===== src/rtl/booth_seq_mult.sv =====
`timescale 1ns/1ps
// -----------------------------------------------------------------------------
// booth_seq_mult
//
// Iterative radix-4 Booth multiplier. An operation is accepted with a start
// request in IDLE or DONE, runs for exactly WIDTH/2+1 iteration cycles and
// presents the full 2*WIDTH-bit product as two WIDTH-bit halves. Both
// operands are read as two's complement (signed_mode=1) or as unsigned
// (signed_mode=0).
//
// Parameters
//   WIDTH         operand width; must be even and >= 4
//
// Ports
//   clock         rising-edge clock for all state
//   clear_n       asynchronous active-low reset
//   start         operation request, honoured only in IDLE or DONE
//   signed_mode   operand interpretation, captured together with start
//   multiplicand  M, captured on the accepting edge
//   multiplier    Q, captured on the accepting edge
//   busy          high while iterating
//   done          one-cycle pulse when the product has been registered
//   outHI         product[2*WIDTH-1:WIDTH], held until the next completion
//   outLO         product[WIDTH-1:0], held until the next completion
// -----------------------------------------------------------------------------
module booth_seq_mult #(
   parameter int WIDTH = 32
) (
   input  logic             clock,
   input  logic             clear_n,
   input  logic             start,
   input  logic             signed_mode,
   input  logic [WIDTH-1:0] multiplicand,
   input  logic [WIDTH-1:0] multiplier,
   output logic             busy,
   output logic             done,
   output logic [WIDTH-1:0] outHI,
   output logic [WIDTH-1:0] outLO
);

   // Operands are extended by two bits so unsigned values become non-negative
   // signed numbers; the Booth recoding then only has to handle the signed case.
   localparam int EW = WIDTH + 2;
   // Two further guard bits keep acc +/- 2M from overflowing.
   localparam int AW = WIDTH + 4;
   localparam int N  = WIDTH / 2 + 1;
   localparam int CW = $clog2(N);
   localparam logic [CW-1:0] LAST = CW'(N - 1);

   typedef enum logic [1:0] {
      IDLE = 2'd0,
      RUN  = 2'd1,
      DONE = 2'd2
   } state_t;

   state_t          state_reg;
   state_t          state_next;
   logic            load;
   logic            step;
   logic            last_iter;

   logic [EW-1:0]   m_reg;
   logic [EW-1:0]   q_reg;
   logic            qm1_reg;
   logic [AW-1:0]   acc_reg;
   logic [CW-1:0]   cnt_reg;
   logic [WIDTH-1:0] hi_reg;
   logic [WIDTH-1:0] lo_reg;

   logic [EW-1:0]   m_in_ext;
   logic [EW-1:0]   q_in_ext;
   logic [AW-1:0]   m_acc;
   logic [AW-1:0]   addend;
   logic [AW-1:0]   sum;
   logic [AW-1:0]   acc_step;
   logic [EW-1:0]   q_step;
   logic [2*WIDTH-1:0] prod;

   assign last_iter = (cnt_reg == LAST);

   // -------------------------------------------------------------------------
   // Control: next state and decoded outputs
   // -------------------------------------------------------------------------
   always_comb begin
      state_next = state_reg;
      load       = 1'b0;
      step       = 1'b0;
      busy       = 1'b0;
      done       = 1'b0;
      case (state_reg)
         IDLE: begin
            if (start) begin
               load       = 1'b1;
               state_next = RUN;
            end
         end
         RUN: begin
            busy = 1'b1;
            step = 1'b1;
            if (last_iter) begin
               state_next = DONE;
            end
         end
         DONE: begin
            done = 1'b1;
            if (start) begin
               load       = 1'b1;
               state_next = RUN;
            end else begin
               state_next = IDLE;
            end
         end
         default: begin
            state_next = IDLE;
         end
      endcase
   end

   // -------------------------------------------------------------------------
   // Datapath: one radix-4 Booth step
   // -------------------------------------------------------------------------
   assign m_in_ext = signed_mode ? {{2{multiplicand[WIDTH-1]}}, multiplicand}
                                 : {2'b00, multiplicand};
   assign q_in_ext = signed_mode ? {{2{multiplier[WIDTH-1]}}, multiplier}
                                 : {2'b00, multiplier};

   assign m_acc = {{2{m_reg[EW-1]}}, m_reg};

   always_comb begin
      addend = '0;
      case ({q_reg[1:0], qm1_reg})
         3'b001, 3'b010: addend = m_acc;
         3'b011:         addend = m_acc << 1;
         3'b100:         addend = -(m_acc << 1);
         3'b101, 3'b110: addend = -m_acc;
         default:        addend = '0;
      endcase
   end

   assign sum = acc_reg + addend;

   // {acc, Q, q_-1} shifted right by two with the accumulator sign replicated.
   assign acc_step = {{2{sum[AW-1]}}, sum[AW-1:2]};
   assign q_step   = {sum[1:0], q_reg[EW-1:2]};

   // After the last step Q holds the low EW product bits and the accumulator
   // supplies the remaining upper bits.
   assign prod = {acc_step[WIDTH-3:0], q_step};

   // -------------------------------------------------------------------------
   // State
   // -------------------------------------------------------------------------
   always_ff @(posedge clock or negedge clear_n) begin
      if (!clear_n) begin
         state_reg <= IDLE;
         m_reg     <= '0;
         q_reg     <= '0;
         qm1_reg   <= 1'b0;
         acc_reg   <= '0;
         cnt_reg   <= '0;
         hi_reg    <= '0;
         lo_reg    <= '0;
      end else begin
         state_reg <= state_next;
         if (load) begin
            m_reg   <= m_in_ext;
            q_reg   <= q_in_ext;
            qm1_reg <= 1'b0;
            acc_reg <= '0;
            cnt_reg <= '0;
         end else if (step) begin
            acc_reg <= acc_step;
            q_reg   <= q_step;
            qm1_reg <= q_reg[1];
            cnt_reg <= cnt_reg + 1'b1;
            if (last_iter) begin
               hi_reg <= prod[2*WIDTH-1:WIDTH];
               lo_reg <= prod[WIDTH-1:0];
            end
         end
      end
   end

   assign outHI = hi_reg;
   assign outLO = lo_reg;

endmodule

===== config.mk =====
export PLATFORM = ihp-sg13g2
export DESIGN_NAME = booth_seq_mult
export DESIGN_NICKNAME = d
export VERILOG_FILES = /design/src/rtl/booth_seq_mult.sv
export SDC_FILE = /design/constraint.sdc
export NUM_CORES = 1
export LEC_CHECK = 0
export ABC_AREA = 1
export BUFFER_PORTS_ARGS = -buffer_cell sg13g2_buf_2
export CORE_ASPECT_RATIO = 1.1
export CORE_MARGIN = 24
export CORE_UTILIZATION = 58
export DETAILED_ROUTE_END_ITERATION = 10
export PLACE_DENSITY = 0.82
export SYNTH_ARGS = -nofsm -noshare
export SYNTH_HDL_FRONTEND = slang
export SYNTH_SLANG_ARGS = --single-unit

===== constraint.sdc =====
create_clock -name clock -period 4 [get_ports clock]
set_input_delay 0.8 -clock clock [delete_from_list [all_inputs] [get_ports clock]]
set_output_delay 0.8 -clock clock [all_outputs]
set_load 0.02 [all_outputs]

# After elaboration in Yosys (flattened, before gate mapping)
# Index checks and enable logic that the tools add are counted.
[totals] register_bits=176 input_bits=68 output_inout_bits=66 elab_cells=50
[op_classes] add_sub_neg=4 eq_ne=11 muxes=19 n_bitwise=1 reduce_logical=7
[op_table] cell="36-bit one-hot mux with 4 select lines" n=1
[op_table] cell="34-bit 2-to-1 mux" n=4
[op_table] cell="36-bit 2-to-1 mux" n=2
[op_table] cell="36-bit negation" n=2
[op_table] cell="36-bit adder" n=1
[op_table] cell="5-bit 2-to-1 mux" n=2
[op_table] cell="3-bit equality test, second input constant" n=3
[op_table] cell="1-bit 2-to-1 mux" n=7
[op_table] cell="3-bit by 2-bit equality test with 1-bit output, second input constant" n=2
[op_table] cell="2-bit one-hot mux with 3 select lines" n=1
[op_table] cell="2-bit OR reduction" n=3
[op_table] cell="5-bit by 1-bit adder with 5-bit output, second input constant" n=1
[op_table] cell="5-bit equality test, second input constant" n=1
[op_table] cell="2-bit 2-to-1 mux" n=2
[op_table] cell="2-bit inequality test, second input constant" n=2
[op_table] cell="3-bit by 1-bit equality test with 1-bit output, second input constant" n=1
[op_table] cell="3-bit AND reduction" n=1
[op_table] cell="2-bit by 1-bit equality test with 1-bit output, second input constant" n=1
[op_table] cell="2-bit equality test, second input constant" n=1
[op_table] cell="2-bit logical NOT" n=1
[op_table] cell="2-bit AND reduction" n=1
[op_table] cell="2-bit nonzero test" n=1
[op_table] cell="1-bit inverter" n=1

# Longest topological paths before layout
[logic_depth] word_depth=6 mapped_depth=42 mapped_depth_nobuf=41

# Worst setup path after synthesis
# Ideal clock, no wire load.
[synth_path] path_type="register to register" from="register m_reg[0]" to="register acc_reg[31]" setup_time_ns=0.120 t_arrival_ns=3.339 t_required_ns=3.880 setup_slack_ns=0.541 path_stages_with_launch=34 path_buffers=0 period_less_slack_ns=3.459 cell_sequence="dfrbpq_1 > nor2_2 > nand3_1 > nor2_2 > nand2_2 > nor2_2 > nand3_1 > nor2_2 > nand3_1 > nor2_2 > nand3_1 > nor2_2 > nand3_1 > nor2_2 > nand3_1 > nand2b_2 > nor2_2 > nand3_1 > nor2_2 > nand3_1 > nor2_2 > nand3_1 > xnor2_1 > nor2_1 > a221oi_1 > nand2_2 > nand2_2 > nand2_1 > nor2_1 > nand2_2 > nand2_1 > nand2_1 > nand3_1 > nand2_1"
[synth_between] elab_chain_cells=5 elab_cells_between_ends=6 classes_between="3 x add/sub; 3 x mux"
[synth_rtl] element="from (decl)" line_no="62" text="logic [EW-1:0] m_reg;"
[synth_rtl] element="from (signal assigned)" line_no="166" text="m_reg <= m_in_ext;"
[synth_rtl] element="36-bit negation (on tied branches)" line_no="135, 134"
[synth_rtl] element="36-bit one-hot mux with 4 select lines (*)" line_no="131" text="case ({q_reg[1:0], qm1_reg})"
[synth_rtl] element="36-bit adder (*)" line_no="140" text="assign sum = acc_reg + addend;"
[synth_rtl] element="36-bit 2-to-1 mux (*)" line_no="171" text="end else if (step) begin"
[synth_rtl] element="36-bit 2-to-1 mux (*)" line_no="165" text="if (load) begin"
[synth_rtl] element="to (signal assigned)" line_no="172" text="acc_reg <= acc_step;"
[synth_rtl] element="to (decl)" line_no="65" text="logic [AW-1:0] acc_reg;"
# Mark *: on every way between the ends. The rest lies on a longest branch, timed or not. The select of a mux whose other input is x is not followed.
# A chain may end at the register's enable or synchronous reset.

# Worst setup path in the final report
[layout_path] from="register m_reg[1]" to="register acc_reg[34]"
# The elaborated chain is that of the path after synthesis.

==> results.json <==
{
  "antenna_cells_inserted": 0,
  "hold_slack_ns": 0.2931,
  "detail_route.wirelength_microns": 35460,
  "worst-slew-pin-transition_ns": 0.4257,
  "crit_slowest_cell": "xnor2_1",
  "reg_to_reg_critical_path_startpoint": "m_reg[1]",
  "yosys.cell_types.count": 26,
  "clkSinkCount": 172,
  "maxCapViolCount": 0,
  "cp-startpoint": "m_reg[1]",
  "crit_fanout": 4,
  "clockBufferDepth": 3,
  "finalCritPeriodShare_pct": 97.69,
  "seq_area_frac_synth_pct": 49.87,
  "ant_nets": 0,
  "utilization_pct": 71.34,
  "layout_commonest_cell": "nand2_1",
  "drc": 0,
  "syn-instance-count": 1137,
  "timing_hold_violations_final": 0,
  "chipWidth_microns": 210.7,
  "global_route.usage.metal2_pct": 24.36,
  "routed-via-count": 8624,
  "cts_root_buf": "buf_8",
  "drv_fanout": 1,
  "crit_path_start_kind": "flop",
  "cts_tree": "built",
  "worstPathArrival_ns": 4.16,
  "crit_path_max_incr_delay_ns": 0.21,
  "timing_worst_setup_path_type": "flop to flop",
  "globalRouteTotalUtil_pct": 9.649,
  "fp.dieArea_sq_um": 47840,
  "cts_buffers": 49,
  "number_of_cells_on_the_worst_reg_to_reg_path": 34,
  "grt_start_max_net_pins": 17,
  "fin_nets": 1455,
  "synth-warning-count": 1,
  "finalWorstPathRequiredPeriod_ns": 3.907,
  "syn-num-nets": 1205,
  "tapCellCount": 0,
  "ys_ff_latch": 172,
  "wl_per_cell_microns": 25.39,
  "antenna_violations_before_repair": 0,
  "finalSetupViolations": 0,
  "insertion_delay_of_the_later_clocked_pin_in_the_worst_skew_pair_ns": 0.38,
  "failed_checks": "fanout limit",
  "floorplan.io_pins": 134,
  "detail_route.vias_per_cell": 6.173,
  "postSynthAreaPerCell_sq_um": 14.86,
  "detail_route.first_pass.iterations": 5,
  "hold_path.class": "flop to flop",
  "run_status": "finished with violations",
  "post_cts_clock_slew_at_the_launch_and_capture_registers_of_the_worst_setup_and_hold_paths_ns": 0.03,
  "slew_headroom_pct": 83.02,
  "gp_congestion": 0.5207,
  "areaGrowthSynthToFinish_pct": 19.45,
  "grt_util_metal4_pct": 0.1011,
  "max_reg_flops": 34,
  "fraction_of_final_layout_cells_with_drive_strength_greater_than_1_pct": 15.96,
  "io_buffer_count": 133,
  "drtIter0Drc": 548,
  "grt_setup_unrepaired": "yes",
  "busiest_metal_layer_after_global_routing": "Metal2",
  "rows": 46,
  "max_clock_freq_mhz": 255.9,
  "hp-start": "acc_reg[20]",
  "first_pass_grt_wire_length_microns": 54390,
  "reg2reg_setup_slack_ns": 0.09,
  "slew_violations": 0,
  "globalRoute.totalOverflow": 0,
  "first_global_vias": 8458,
  "die_h_microns": 227.0,
  "groute.layer.metal3.usage_pct": 15.17,
  "critPathCapture": "acc_reg[34]",
  "required_ns": 4.25,
  "core_sq_um": 28290,
  "worstSetupEndpointType": "flop",
  "cts-htree-levels": 5,
  "layout_common_cells": "nand2_1, dfrbpq_1, buf_2",
  "detailed_place_hpwl_microns": 26610,
  "netlist_area_sq_um": 16900,
  "r2r_end": "acc_reg[34]",
  "initial_utilization_pct": 59.72,
  "clock_skew_ns": 0.01240
}
-- routing by layer --
| layer | part of all wire, % | routed length [microns] |
|---|---|---|
| Metal2 | 52 | 18530 |
| Metal3 | 44 | 15460 |
| Metal4 | 4.1 | 1454 |
| Metal5 | 0.076 | 27 |
-- cell type report --
class	instances	area, sq um
Clock inverter	12	65.32
Fill cell	1315	8110
Inverter	118	642.3
Sequential cell	172	8430
Multi-Input combinational cell	796	7486
Clock buffer	49	1504
Timing Repair Buffer	250	2056
-- per-stage QoR --
step / setup TNS [ns] / setup WS (ns) / cell area (sq um) / cells
2_1_floorplan: 0 / 0.5406 / 16900 / 1137
5_1_grt: -1.204 / -0.1883 / 20180 / 1397
3_5_place_dp: 0 / 0.05695 / 18410 / 1312
4_1_cts: 0 / 0.02030 / 19980 / 1373
6_report: 0 / 0.09258 / 20180 / 1397
3_3_place_gp: 0 / 0.2501 / 18410 / 1312
-- cell usage after synthesis --
library cell / count / area share (%)
inv_1: 118 / 3.8
xnor2_1: 40 / 3.4
nor2_1: 122 / 5.2
and3_1: 2 / 0.15
nor2b_1: 13 / 0.70
a22oi_1: 44 / 2.8
nand2b_2: 1 / 0.086
nand2_2: 19 / 1.2
nor2_2: 13 / 0.84
nor3_1: 15 / 0.81
nand2b_1: 19 / 1.0
or2_1: 10 / 0.54
dfrbpq_1: 172 / 50
o21ai_1: 86 / 4.6
nand2_1: 196 / 8.4
nand3_1: 45 / 2.4
buf_1: 50 / 2.1
a221oi_1: 14 / 1.2
a21oi_1: 100 / 5.4
and2_1: 1 / 0.054
buf_2: 1 / 0.054
mux2_1: 25 / 2.7
a21o_1: 4 / 0.30
nand4_1: 4 / 0.26
nand3b_1: 3 / 0.23
xor2_1: 20 / 1.7
-- kinds of logic after synthesis --
logic type,share of synthesized area (%)
xor gates and xnor gates,5.155
buffers and inverters,6.003
and+or+nand+nor,21.97
DFF,49.87
AOI/OAI and AO/OA,14.32
muxes,2.685
-- how the worst min path moves through the flow --
stage | cells past startpoint | slack (ns) | endpoint
2_1_floorplan | 1 | 0.26 | cnt_reg[4]
3_3_place_gp | 1 | 0.28 | cnt_reg[4]
3_5_place_dp | 2 | 0.29 | acc_reg[20]
4_1_cts | 2 | 0.29 | acc_reg[20]
5_1_grt | 2 | 0.31 | outLO[13]
6_report | 2 | 0.29 | acc_reg[20]
-- critical path: cells and delay by family, from the launching register on --
kind             cells  cell delay (ns)
XOR/XNOR             1             0.21
flip-flops           1             0.19
AND/OR/NAND/NOR     33             3.39
-- timing repair --
| action | in CTS | in global routing |
|---|---|---|
| endpoints found under the setup margin | 0 | 17 |
| hold buffers | 0 | 0 |
| gates resized for setup | 0 | 8 |
| setup buffers | 0 | 24 |
Power is not shown: default switching activity piles up to over one toggle a cycle in this logic, so the estimate is an artifact.
